$ cat src/rtl/dwt_lift_sequencer.sv
`default_nettype none
// ============================================================================
// Module   : dwt_lift_sequencer
// Purpose  : Sequences the lifting DWT datapath through a 4-phase
//            microsequence and buffers an/dn results in a FWFT FIFO.
// Revision : 1.0 - initial release
// ============================================================================
module dwt_lift_sequencer #(
  parameter int OUT_DEPTH    = 2,
  parameter int FLUSH_CYCLES = 3,
  parameter int CNT_W        = 16
) (
  input  logic             clk,
  input  logic             rst,
  input  logic             in_valid,
  output logic             in_ready,
  input  logic [31:0]      in_even,
  input  logic [31:0]      in_odd,
  input  logic [31:0]      in_next,
  output logic [31:0]      y2n,
  output logic [31:0]      y2n_1,
  output logic [31:0]      y2na,
  output logic [1:0]       s1,
  output logic             s2,
  output logic             s3,
  output logic             s4,
  output logic             s5,
  output logic             s6,
  input  logic [31:0]      an,
  input  logic [31:0]      dn,
  output logic             out_valid,
  input  logic             out_ready,
  output logic [31:0]      out_approx,
  output logic [31:0]      out_detail,
  output logic             busy,
  output logic [CNT_W-1:0] result_cnt
);

  localparam int c_cw = $clog2(OUT_DEPTH + 1);
  localparam int c_pw = $clog2(OUT_DEPTH);
  localparam int c_fw = (FLUSH_CYCLES < 1) ? 1 : $clog2(FLUSH_CYCLES + 1);

  localparam logic [c_cw-1:0] c_depth      = c_cw'(OUT_DEPTH);
  localparam logic [c_cw-1:0] c_depth_m1   = c_cw'(OUT_DEPTH - 1);
  localparam logic [c_pw-1:0] c_last_ptr   = c_pw'(OUT_DEPTH - 1);
  localparam logic [c_fw-1:0] c_flush_init = c_fw'(FLUSH_CYCLES);

  // {s1[1:0], s2, s3, s4, s5, s6}
  localparam logic [6:0] c_sel_ph0 = 7'b00_0_0_0_0_1;
  localparam logic [6:0] c_sel_ph1 = 7'b01_1_1_1_1_1;
  localparam logic [6:0] c_sel_ph2 = 7'b10_1_1_1_1_0;

  typedef enum logic [2:0] {
    st_idle = 3'd0,
    st_ph0  = 3'd1,
    st_ph1  = 3'd2,
    st_ph2  = 3'd3,
    st_ph3  = 3'd4
  } state_t;

  state_t            r_state;
  state_t            w_state_nxt;
  logic [c_fw-1:0]   r_flush;
  logic [c_fw-1:0]   w_flush_nxt;
  logic [c_cw-1:0]   r_count;
  logic [c_cw-1:0]   w_count_nxt;
  logic [c_pw-1:0]   r_rd_ptr;
  logic [c_pw-1:0]   r_wr_ptr;
  logic [63:0]       r_mem [OUT_DEPTH];
  logic [63:0]       r_last;
  logic [63:0]       w_head;
  logic [31:0]       r_y2n;
  logic [31:0]       r_y2n_1;
  logic [31:0]       r_y2na;
  logic [6:0]        r_sel;
  logic [6:0]        w_sel_nxt;
  logic              r_in_ready;
  logic              w_ready_nxt;
  logic              r_busy;
  logic [CNT_W-1:0]  r_result_cnt;
  logic              w_accept;
  logic              w_push;
  logic              w_pop;

  function automatic logic [c_pw-1:0] ptr_inc(input logic [c_pw-1:0] p);
    ptr_inc = (p == c_last_ptr) ? '0 : p + c_pw'(1);
  endfunction

  always_comb begin
    w_accept    = in_valid & r_in_ready;
    w_push      = (r_state == st_ph3);
    w_pop       = (r_count != '0) & out_ready;
    w_count_nxt = r_count + c_cw'(w_push) - c_cw'(w_pop);
    w_flush_nxt = (r_flush != '0) ? r_flush - c_fw'(1) : r_flush;

    w_state_nxt = st_idle;
    case (r_state)
      st_idle: w_state_nxt = w_accept ? st_ph0 : st_idle;
      st_ph0:  w_state_nxt = st_ph1;
      st_ph1:  w_state_nxt = st_ph2;
      st_ph2:  w_state_nxt = st_ph3;
      st_ph3:  w_state_nxt = w_accept ? st_ph0 : st_idle;
      default: w_state_nxt = st_idle;
    endcase

    w_sel_nxt = c_sel_ph0;
    case (w_state_nxt)
      st_ph1:         w_sel_nxt = c_sel_ph1;
      st_ph2, st_ph3: w_sel_nxt = c_sel_ph2;
      default:        w_sel_nxt = c_sel_ph0;
    endcase

    // Readiness is decided one cycle ahead so in_ready leaves a flop.
    w_ready_nxt = (w_flush_nxt == '0) &&
                  (((w_state_nxt == st_idle) && (w_count_nxt < c_depth)) ||
                   ((w_state_nxt == st_ph3)  && (w_count_nxt < c_depth_m1)));

    w_head = (r_count != '0) ? r_mem[r_rd_ptr] : r_last;
  end

  always_ff @(posedge clk) begin
    if (rst) begin
      r_state      <= st_idle;
      r_flush      <= c_flush_init;
      r_count      <= '0;
      r_rd_ptr     <= '0;
      r_wr_ptr     <= '0;
      r_last       <= '0;
      r_y2n        <= '0;
      r_y2n_1      <= '0;
      r_y2na       <= '0;
      r_sel        <= c_sel_ph0;
      r_in_ready   <= 1'b0;
      r_busy       <= 1'b1;
      r_result_cnt <= '0;
    end else begin
      r_state    <= w_state_nxt;
      r_flush    <= w_flush_nxt;
      r_count    <= w_count_nxt;
      r_sel      <= w_sel_nxt;
      r_in_ready <= w_ready_nxt;
      r_busy     <= (w_state_nxt != st_idle) || (w_flush_nxt != '0);
      r_last     <= w_head;
      if (w_push) begin
        r_wr_ptr     <= ptr_inc(r_wr_ptr);
        r_result_cnt <= r_result_cnt + CNT_W'(1);
      end
      if (w_pop) begin
        r_rd_ptr <= ptr_inc(r_rd_ptr);
      end
      // Idle operands stay zero so the K-chain drains between sequences.
      if (w_accept) begin
        r_y2n   <= in_even;
        r_y2n_1 <= in_odd;
        r_y2na  <= in_next;
      end else if (w_state_nxt == st_idle) begin
        r_y2n   <= '0;
        r_y2n_1 <= '0;
        r_y2na  <= '0;
      end
    end
  end

  always_ff @(posedge clk) begin
    if (!rst && w_push) begin
      r_mem[r_wr_ptr] <= {an, dn};
    end
  end

  a_no_overflow: assert property (@(posedge clk) disable iff (rst)
    !(w_push && !w_pop && (r_count == c_depth)));

  assign in_ready                   = r_in_ready;
  assign busy                       = r_busy;
  assign y2n                        = r_y2n;
  assign y2n_1                      = r_y2n_1;
  assign y2na                       = r_y2na;
  assign {s1, s2, s3, s4, s5, s6}   = r_sel;
  assign out_valid                  = (r_count != '0);
  assign {out_approx, out_detail}   = w_head;
  assign result_cnt                 = r_result_cnt;

endmodule
`default_nettype wire

$ cat config.mk
export PLATFORM = ihp-sg13g2
export DESIGN_NAME = dwt_lift_sequencer
export DESIGN_NICKNAME = d
export VERILOG_FILES = /design/src/rtl/dwt_lift_sequencer.sv
export SDC_FILE = /design/constraint.sdc
export NUM_CORES = 1
export LEC_CHECK = 0
export BUFFER_PORTS_ARGS = -buffer_cell sg13g2_buf_2
export CORE_ASPECT_RATIO = 1.75
export CORE_UTILIZATION = 40
export CTS_CLUSTER_SIZE = 5
export DETAILED_ROUTE_END_ITERATION = 7
export SLEW_MARGIN = 20
export SYNTH_ARGS = -nofsm -noshare
export SYNTH_HDL_FRONTEND = slang
export SYNTH_SLANG_ARGS = --single-unit
$ cat constraint.sdc
create_clock -name clk -period 1.45 [get_ports clk]
set_input_delay 0.29 -clock clk [delete_from_list [all_inputs] [get_ports clk]]
set_output_delay 0.29 -clock clk [all_outputs]
set_load 0.005 [all_outputs]
Word-level counts from Yosys, hierarchy flattened
Memories as Yosys holds them, arrays and structs flattened. A register that Yosys moved wholly into a read port is not among the register bits.
Index checks and enable logic that the tools add are counted.
{"block": "op_classes", "n_mux": 15, "shift": 0, "n_bitwise": 2, "n_reduce_logical": 17, "n_mul": 0, "div": 0, "magnitude_cmp": 2, "addsub": 6, "eq_ne": 7}
{"op": "2-to-1 mux 32 bit", "count": 4}
{"op": "2-to-1 mux 64 bit", "count": 1}
{"op": "adder 16 x 1 -> 16 bit (second input constant)", "count": 1}
{"op": "one-hot mux 7 bit (2 select lines)", "count": 1}
{"op": "equality test 3 x 2 -> 1 bit (second input constant)", "count": 4}
{"op": "one-hot mux 3 bit (4 select lines)", "count": 1}
{"op": "nonzero test 2 bit", "count": 4}
{"op": "2-to-1 mux 1 bit", "count": 7}
{"op": "equality test 3 bit (second input constant)", "count": 2}
{"op": "zero test 3 bit", "count": 2}
{"op": "logical AND 1 bit", "count": 4}
{"op": "OR reduction 2 bit", "count": 2}
{"op": "equality test 3 x 1 -> 1 bit (second input constant)", "count": 1}
{"op": "nonzero test 3 bit", "count": 1}
{"op": "adder 1 bit (second input constant)", "count": 2}
{"op": "adder 2 x 1 -> 2 bit", "count": 1}
{"op": "AND 1 bit", "count": 2}
{"op": "zero test 2 bit", "count": 1}
{"op": "logical OR 1 bit", "count": 2}
{"op": "< comparator 2 x 1 -> 1 bit (second input constant)", "count": 1}
{"op": "< comparator 2 bit (second input constant)", "count": 1}
{"op": "2-to-1 mux 2 bit", "count": 1}
{"op": "subtractor 2 x 1 -> 2 bit", "count": 1}
{"op": "subtractor 2 x 1 -> 2 bit (second input constant)", "count": 1}
{"op": "zero test 1 bit", "count": 1}
{"block": "totals", "ff_bits": 194, "elab_cells": 63, "out_inout_bits": 186, "input_bits": 164, "memories": 1, "ramBits": 128, "latch_bits": 0, "romBits": 0}
{"memory": "r_mem", "words": 2, "word_bits": 64, "read_ports": 1, "rd_ports_with_merged_regs": 1, "write_ports": 1, "line_no": "69", "text": "logic [63:0] r_mem [OUT_DEPTH];"}

Longest topological paths before layout
Gate-level depths: netlist (run 1).
{"block": "depth", "ltp_word": 7, "ltp_mapped": 8, "mapped_depth_nobuf": 5}

Worst setup path before layout (run 1)
Ideal clock, no wire load.
{"block": "synth_timing", "path_kind": "register to output", "from": "register (tool-made name)", "to": "output port out_approx[0]", "required_time_ns": 1.160, "setup_slack_ns": 0.346, "t_arrival_ns": 0.814, "stages_incl_launch_ff": 5, "path_buffers": 2, "cell_sequence": "dfrbpq_1 buf_2 buf_1 mux2_1 mux2_1"}
{"element": "to (decl)", "line_no": "33", "text": "output logic [31:0] out_approx,"}

==> impl_results.rst, run 1 <==
.. list-table::
   :header-rows: 1

   * - Metric
     - Value
   * - Reg-to-reg setup timing slack
     - -0.03 ns
   * - Detailed-route via count
     - 9724
   * - Worst-margin pin slew
     - 0.270 ns
   * - Maximum resistive drop on vdd
     - 0.0111 V
   * - Setup_tns
     - -0.0308 ns
   * - Port bufs
     - 349
   * - CTS max path bufs
     - 3
   * - Clock latency reported for the late side of the worst-skew pair
     - 0.32 ns
   * - Classification of the worst setup path
     - reg2reg
   * - Setup repair after global routing missed its margin
     - yes
   * - Total I/O pin count
     - 350
   * - Switching Power
     - 3.60 mW
   * - Mapped Area
     - 0.0249 mm²
   * - Largest net degree at the start of global routing
     - 17
   * - CTS sink count
     - 320
   * - Global-route wire length before repair
     - 78.0 mm
   * - Path type of the worst min-delay path
     - in2reg
   * - Antenna diode count
     - 0
   * - Leading area contributor after synthesis
     - sg13g2_dfrbpq_1
   * - Gate family responsible for the most delay along the worst path
     - buffers and inverters
   * - Floorplan row count
     - 86
   * - Most frequent cell after synthesis
     - sg13g2_dfrbpq_1
   * - Most used standard cells in the synthesized netlist
     - sg13g2_dfrbpq_1, sg13g2_mux2_1, sg13g2_nor2_1
   * - Detailed-route wire length
     - 52.2 mm
   * - Signed area change from the synthesized netlist to the final layout
     - 39.4%
   * - GPL Wtd Cong
     - 0.576
   * - H-tree Lvls
     - 4
   * - Die Outline Area
     - 0.0816 mm²
   * - Avg Inst Size Synth
     - 24.0 µm²
   * - Max-capacitance violation count
     - 0
   * - Post-DP HPWL
     - 40.5 mm
   * - Area share of the largest cell type after synthesis
     - 63.0%
   * - Post-synthesis cell type count
     - 33
   * - Multi-input combinational cell area
     - 0.00807 mm²
   * - Destination of the worst register-to-register timing path
     - r_last[51]
   * - 1st-iter DRT viols
     - 322
   * - Setup slack of the critical path after layout
     - -0.0298 ns
   * - Sequential fraction of design power
     - 50.5%
   * - Final hold violations
     - 0
   * - Min cycle time layout
     - 1.48 ns
   * - Cell count after synthesis
     - 1036
   * - Total power per unit cell area
     - 695 mW/mm²
   * - Worst path arrival time
     - 1.68 ns
   * - Startpoint class of the critical path
     - register
   * - Area of placed instances
     - 0.0305 mm²
   * - Beginning of the worst hold path
     - an[11]
   * - Die width
     - 224 µm
   * - Final setup vio count
     - 2
   * - Fill cell total of the finished layout
     - 3158
   * - Via count of the first global-routing pass
     - 10600
   * - Clock tree from TritonCTS
     - done
   * - Antenna viol nets, final
     - 0
   * - FF+latch area
     - 0.0157 mm²
   * - Total Nets Final
     - 2025
   * - Grt total ovfl
     - 0
   * - Longest individual stage delay on the worst path
     - 0.19 ns
   * - Syn. warnings
     - 1
   * - Area of all placed cells without fillers
     - 0.0347 mm²
   * - Critical Path Fanout Max
     - 8
   * - Share of total power in the clock network
     - 46.8%
   * - Pre-antenna DRT Iters
     - 4
   * - Reg clk slew, reported paths
     - 0.02 ns
   * - Wire per inst
     - 28.1 µm
   * - CP bufs+invs
     - 11
   * - Core outline area
     - 0.0612 mm²
   * - Worst-case headroom to the max-slew limit
     - 89.2%
   * - Slowest-stage cell, CP
     - sg13g2_dfrbpq_2
   * - Switching power share of the total
     - 14.9%
   * - Cell chosen for the clock root
     - sg13g2_buf_16
   * - Hold Path Cell Cnt
     - 2
   * - Logic depth of the worst register-to-register path
     - 14
   * - Antenna violations before repair
     - 0
   * - Int Power
     - 20.5 mW
   * - Portion of total power attributed to combinational logic
     - 2.8%
   * - Vias/cell
     - 5.23
   * - Main area contributors after synthesis
     - sg13g2_dfrbpq_1, sg13g2_mux2_1, sg13g2_a22oi_1
   * - Total number of tap cells
     - 0
   * - Die outline height
     - 365 µm
   * - Hold worst-path end
     - r_mem[0][43]
   * - Cell type with the highest occurrence count on the critical path
     - sg13g2_buf_1
   * - Tcrit/Tclk final
     - 102%
   * - Required time of the critical path
     - 1.65 ns
   * - Pins Over Slew Limit
     - 0
   * - Share of final-layout standard cells stronger than drive strength 1
     - 26.6%
   * - Failing checks
     - max-fanout violations, negative setup slack
   * - Starting density of the core
     - 40.7%
   * - Kind of end point of the critical path
     - register
   * - Flip-flop cell with the highest count after synthesis
     - sg13g2_dfrbpq_1
   * - Synthesized flop and latch total
     - 320
   * - Worst path cell trace
     - buf_8 > buf_16 > buf_16 > mux2_1 > mux2_1 > buf_1 > buf_1 > buf_1 > buf_1 > buf_1 > buf_1 > buf_1 > buf_1 > and2_1
   * - Largest clock skew in the final design
     - 0.0149 ns
   * - Pins over their fanout limit
     - 1
   * - Run status
     - finished with violations
   * - Hold slack
     - 0.170 ns
   * - Remaining design rule violation count
     - 0
   * - Post-synthesis sequential area ratio
     - 63.0%
   * - Leakage power
     - 1920 nW
   * - Total routing usage reported by global routing
     - 8.37%
   * - Fmax achieved
     - 676 MHz
   * - Number of clock buffers inserted by TritonCTS
     - 81
## logic make-up (layout without fill, tap and decap cells)
kind of cell / count (synthesis) / in the layout / synth area share [%]
AOI/OAI and AO/OA: 120 / 120 / 5.08
buffers and inverters: 95 / 599 / 4.52
xor gates and xnor gates: 9 / 9 / 0.525
muxes: 260 / 260 / 19.0
and+or+nand+nor: 231 / 231 / 7.86
DFF: 320 / 320 / 63.0
other: 1 / 320 / 0.0292
## timing repair
action | CTS | global route
gates resized for setup | 35 | 4
hold buffers | 0 | 0
setup buffers | 18 | 21
endpoints found under the setup margin | 64 | 62
## how the worst max path moves through the flow
stage / end / slack, ns / depth (start not counted)
after floorplan: out_approx[0] / 0.35 / 4
final: r_last[51] / -0.03 / 14
after global routing: out_approx[19] / -0.14 / 6
after detailed placement: y2n_1[30] / 0.09 / 8
after global placement: y2n_1[28] / 0.12 / 8
after CTS: out_detail[3] / -0.05 / 5
## power groups by stage
stage	Combinational, mW	Clock [mW]	Sequential [mW]
after floorplan	0.351	0	12.2
after global placement	0.642	0	12.2
after detailed placement	0.648	0	12.2
after CTS	0.651	11.4	12.2
after global routing	0.739	11.8	12.2
final	0.664	11.3	12.2
## per-stage QoR
step,util (%),worst slack [ns],power (mW),instances
global placement,49.8,0.120,12.9,1739
global route,56.7,-0.137,24.7,1859
CTS,56.4,-0.0472,24.2,1838
floorplan,-,0.346,12.6,1355
finish,56.7,-0.0298,24.1,1859
detailed placement,49.8,0.0867,12.9,1739
## per-layer routing
| layer | GRT usage (%) | wire length, µm | vias to the layer above |
|---|---|---|---|
| Metal3 | 12.9 | 22500 | 115 |
| Metal2 | 21.5 | 28800 | 4369 |
| Metal4 | 0.0913 | 866 | 0 |
| Metal5 | 0 | 0 | - |
| Metal1 | - | - | 5240 |
## cell type report
cell class / count / area share (%)
Clock buffer: 81 / 10.6
Timing Repair Buffer: 509 / 14.0
Multi-Input combinational cell: 620 / 23.3
Inverter: 9 / 0.147
Sequential cell: 320 / 45.2
Tie cell: 320 / 6.70
## worst reg2reg max path, stage by stage, from the launching register on
cell	delay (ns)
sg13g2_dfrbpq_2	0.19
sg13g2_buf_8	0.09
sg13g2_buf_16	0.08
sg13g2_buf_16	0.07
sg13g2_mux2_1	0.17
sg13g2_mux2_1	0.14
sg13g2_buf_1	0.08
sg13g2_buf_1	0.06
sg13g2_buf_1	0.06
sg13g2_buf_1	0.06
sg13g2_buf_1	0.07
sg13g2_buf_1	0.07
sg13g2_buf_1	0.07
sg13g2_buf_1	0.08
sg13g2_and2_1	0.08
## layout by cell type (no fill, tap or decap), types with 2 or more instances in the layout
cell | synthesis | layout
sg13g2_mux2_1 | 260 | 260
sg13g2_and4_1 | 2 | 2
sg13g2_inv_1 | 9 | 8
sg13g2_and3_1 | 3 | 3
sg13g2_dfrbpq_1 | 320 | 317
sg13g2_nor2_1 | 114 | 113
sg13g2_nand4_1 | 5 | 5
sg13g2_nor2b_1 | 7 | 7
sg13g2_tiehi | 1 | 320
sg13g2_or3_1 | 5 | 5
sg13g2_buf_16 | 6 | 85
sg13g2_a21oi_1 | 12 | 12
sg13g2_nor4_1 | 3 | 3
sg13g2_nand2_1 | 7 | 7
sg13g2_nor2_2 | 1 | 2
sg13g2_dfrbpq_2 | 0 | 3
sg13g2_buf_1 | 39 | 103
sg13g2_buf_4 | 14 | 9
sg13g2_and2_1 | 67 | 67
sg13g2_xor2_1 | 7 | 7
sg13g2_a22oi_1 | 97 | 97
sg13g2_nor3_1 | 4 | 4
sg13g2_buf_2 | 22 | 376
sg13g2_nand3_1 | 6 | 6
sg13g2_buf_8 | 5 | 17
sg13g2_nand3b_1 | 2 | 2
sg13g2_xnor2_1 | 2 | 2
sg13g2_o21ai_1 | 10 | 10
## registers in the layout, summed over array words and instances, names as in the netlist, named ones only
signal	cells
r_mem	128
r_last	64
y2n	32
y2n_1	32
y2na	32
result_cnt	16
r_sel	4
r_state	3
r_count	2
r_flush	2
busy	1
in_ready	1
r_rd_ptr	1
r_wr_ptr	1
Power figures use the tool's default switching activity.
==> inputs of run 2 (changes only) <==
==> constraint.sdc (replaced) <==
create_clock -name clk -period 1.65 [get_ports clk]
set_input_delay 0.33 -clock clk [delete_from_list [all_inputs] [get_ports clk]]
set_output_delay 0.33 -clock clk [all_outputs]
set_load 0.005 [all_outputs]
==> run 2 against run 1 <==
- the run ends with max-fanout violations unresolved
- die area did not move
- register-to-register slack improved by 0.18 ns
- via count fell by 2.0%
- critical path depth fell by 9
- sequential cell count did not move
- non-clock buffer count fell by 31
- clock power fell by 12%
- core utilization fell by 0.93 points
- power fell by 12%
- clock-buffer cell count did not move
==> impl_results.rst, run 2 (synthesis results as in run 1) <==
.. list-table::
   :header-rows: 1

   * - Metric
     - Value
   * - Most common library cell in the layout ignoring fill and taps
     - sg13g2_buf_2
   * - Run status
     - finished with violations
   * - Reg clk slew, reported paths
     - 0.02 ns (about the same)
   * - Global-route wire length before repair
     - 78.2 mm (+0.26%)
   * - Path type of the worst min-delay path
     - in2reg
   * - GPL Wtd Cong
     - 0.572 (-0.75%)
   * - Remaining design rule violation count
     - 0 (unchanged)
   * - Tcrit/Tclk final
     - 94.8%
   * - Total power per unit cell area
     - 620 mW/mm² (-11%)
   * - Port bufs
     - 349 (unchanged)
   * - Antenna violations before repair
     - 0 (unchanged)
   * - Largest net degree at the start of global routing
     - 17 (unchanged)
   * - Max-capacitance violation count
     - 0 (unchanged)
   * - Min cycle time layout
     - 1.56 ns
   * - Pre-antenna DRT Iters
     - 4 (unchanged)
   * - Pins over their fanout limit
     - 1 (unchanged)
   * - Share of final-layout standard cells stronger than drive strength 1
     - 26.3% (-0.37 points)
   * - Final setup vio count
     - 0 (-2)
   * - Detailed-route wire length
     - 52.0 mm (-0.27%)
   * - Sum of internal, switching and leakage power
     - 21.2 mW (-12%)
   * - Pins Over Slew Limit
     - 0 (unchanged)
   * - Kind of end point of the critical path
     - output pin
   * - Fill cell total of the finished layout
     - 3199 (+1.3%)
   * - H-tree Lvls
     - 4 (unchanged)
   * - CTS max path bufs
     - 3 (unchanged)
   * - Die width
     - 224 µm (unchanged)
   * - Core outline area
     - 0.0612 mm² (unchanged)
   * - Largest clock skew in the final design
     - 0.0142 ns (-0.000728 ns)
   * - Antenna viol nets, final
     - 0 (unchanged)
   * - Total I/O pin count
     - 350 (unchanged)
   * - Maximum resistive drop on vdd
     - 0.0134 V (+21%)
   * - Leakage power
     - 1940 nW (+1.2%)
   * - Total number of tap cells
     - 0 (unchanged)
   * - Floorplan row count
     - 86 (unchanged)
   * - Total routing usage reported by global routing
     - 8.39% (+0.015 points)
   * - Required time of the critical path
     - 1.32 ns (-0.33 ns)
   * - 1st-iter DRT viols
     - 314 (-2.5%)
   * - Wire per inst
     - 28.5 µm (+1.4%)
   * - Worst-case headroom to the max-slew limit
     - 85.4% (-3.8 points)
   * - Flip-flop count of the largest register after layout
     - 128 (unchanged)
   * - Via count of the first global-routing pass
     - 10600 (-0.35%)
   * - Worst-margin pin slew
     - 0.367 ns (+0.0963 ns)
   * - Clock tree from TritonCTS
     - done
   * - Startpoint class of the critical path
     - register
   * - Total Nets Final
     - 1994 (-1.5%)
   * - Final hold violations
     - 0 (unchanged)
   * - Multi-input combinational cell area
     - 0.00807 mm² (unchanged)
   * - Detailed-route via count
     - 9526 (-2.0%)
   * - Die Outline Area
     - 0.0816 mm² (unchanged)
   * - Hold slack
     - 0.201 ns (+0.0312 ns)
   * - Clock latency reported for the late side of the worst-skew pair
     - 0.32 ns (about the same)
   * - Worst path arrival time
     - 1.23 ns (-0.45 ns)
   * - Failing checks
     - max-fanout violations
   * - FF+latch area
     - 0.0157 mm² (about the same)
   * - Post-DP HPWL
     - 41.1 mm (+1.5%)
   * - Most frequent cells in the layout
     - sg13g2_buf_2, sg13g2_tiehi, sg13g2_dfrbpq_1, sg13g2_mux2_1, sg13g2_nor2_1
   * - Grt total ovfl
     - 0 (unchanged)
   * - Number of clock buffers inserted by TritonCTS
     - 81 (unchanged)
   * - Vias/cell
     - 5.21 (-0.37%)
   * - CTS sink count
     - 320 (unchanged)
   * - Setup repair after global routing missed its margin
     - yes
   * - Signed area change from the synthesized netlist to the final layout
     - 37.1%
   * - Starting density of the core
     - 40.7% (unchanged)
   * - Antenna diode count
     - 0 (unchanged)
   * - Cell chosen for the clock root
     - sg13g2_buf_16
   * - Die outline height
     - 365 µm (unchanged)
   * - Critical Path Fanout Max
     - 8 (unchanged)
   * - Fmax achieved
     - 640 MHz
   * - Classification of the worst setup path
     - reg2out
   * - Largest reg by FF count
     - r_mem
   * - Leading registers by flop count
     - r_mem x128, r_last x64
[run 2: cell count changes in the layout (fill, tap and decap cells not counted), sizes merged]
cell  before  now
buf      590  559
[run 2: per-layer routing]
metal / track usage [%] / up-vias / wire [µm]
Metal4: 0.0269 / 0 / 843
Metal1: - / 5181 / -
Metal2: 21.1 / 4230 / 28200
Metal5: 0 / - / 0
Metal3: 13.3 / 115 / 23000
[run 2: area by class of cell]
| cell class | count | share of cell area, % |
|---|---|---|
| Clock buffer | 81 | 10.8 |
| Tie cell | 320 | 6.81 |
| Sequential cell | 320 | 46.0 |
| Timing Repair Buffer | 478 | 12.6 |
| Multi-Input combinational cell | 620 | 23.7 |
| Inverter | 9 | 0.149 |
[run 2: worst max-delay path, cell delays in order, from the launching register on]
cell and delay [ns]:
sg13g2_dfrbpq_2 0.22, sg13g2_buf_8 0.11, sg13g2_buf_2 0.16, sg13g2_mux2_1 0.21, sg13g2_mux2_1 0.14, sg13g2_buf_2 0.09
[run 2: worst paths after layout]
path | from | to | slack, ns | depth (start not counted)
worst max-delay path | register | out_approx[5] | 0.09 | 5
worst min-delay path | rst | register | 0.20 | 2
worst max register to register | result_cnt[5] | result_cnt[15] | 0.15 | 4
worst min register to register | r_flush[0] | r_flush[0] | 0.27 | 1
[run 2: per-stage QoR]
stage	std cells	utilization [%]	worst slack, ns	setup TNS [ns]	cell area (µm²)
floorplan	1355	-	0.506	0	27200
global placement	1747	49.7	0.159	0	30400
detailed placement	1747	49.7	0.156	0	30400
CTS	1828	55.7	0.0110	0	34100
global route	1828	55.8	-0.0328	-0.364	34100
finish	1828	55.8	0.0864	0	34100
[run 2: report_power, final]
part	switching, mW	internal, mW
clock network	2.78	7.11
registers	0.0440	10.6
logic	0.325	0.256
[run 2: repair_timing]
action / in CTS / in global routing
setup buffers: 0 / 0
hold buffers: 0 / 0
gates resized for setup: 9 / 10
setup endpoints to repair: 59 / 59
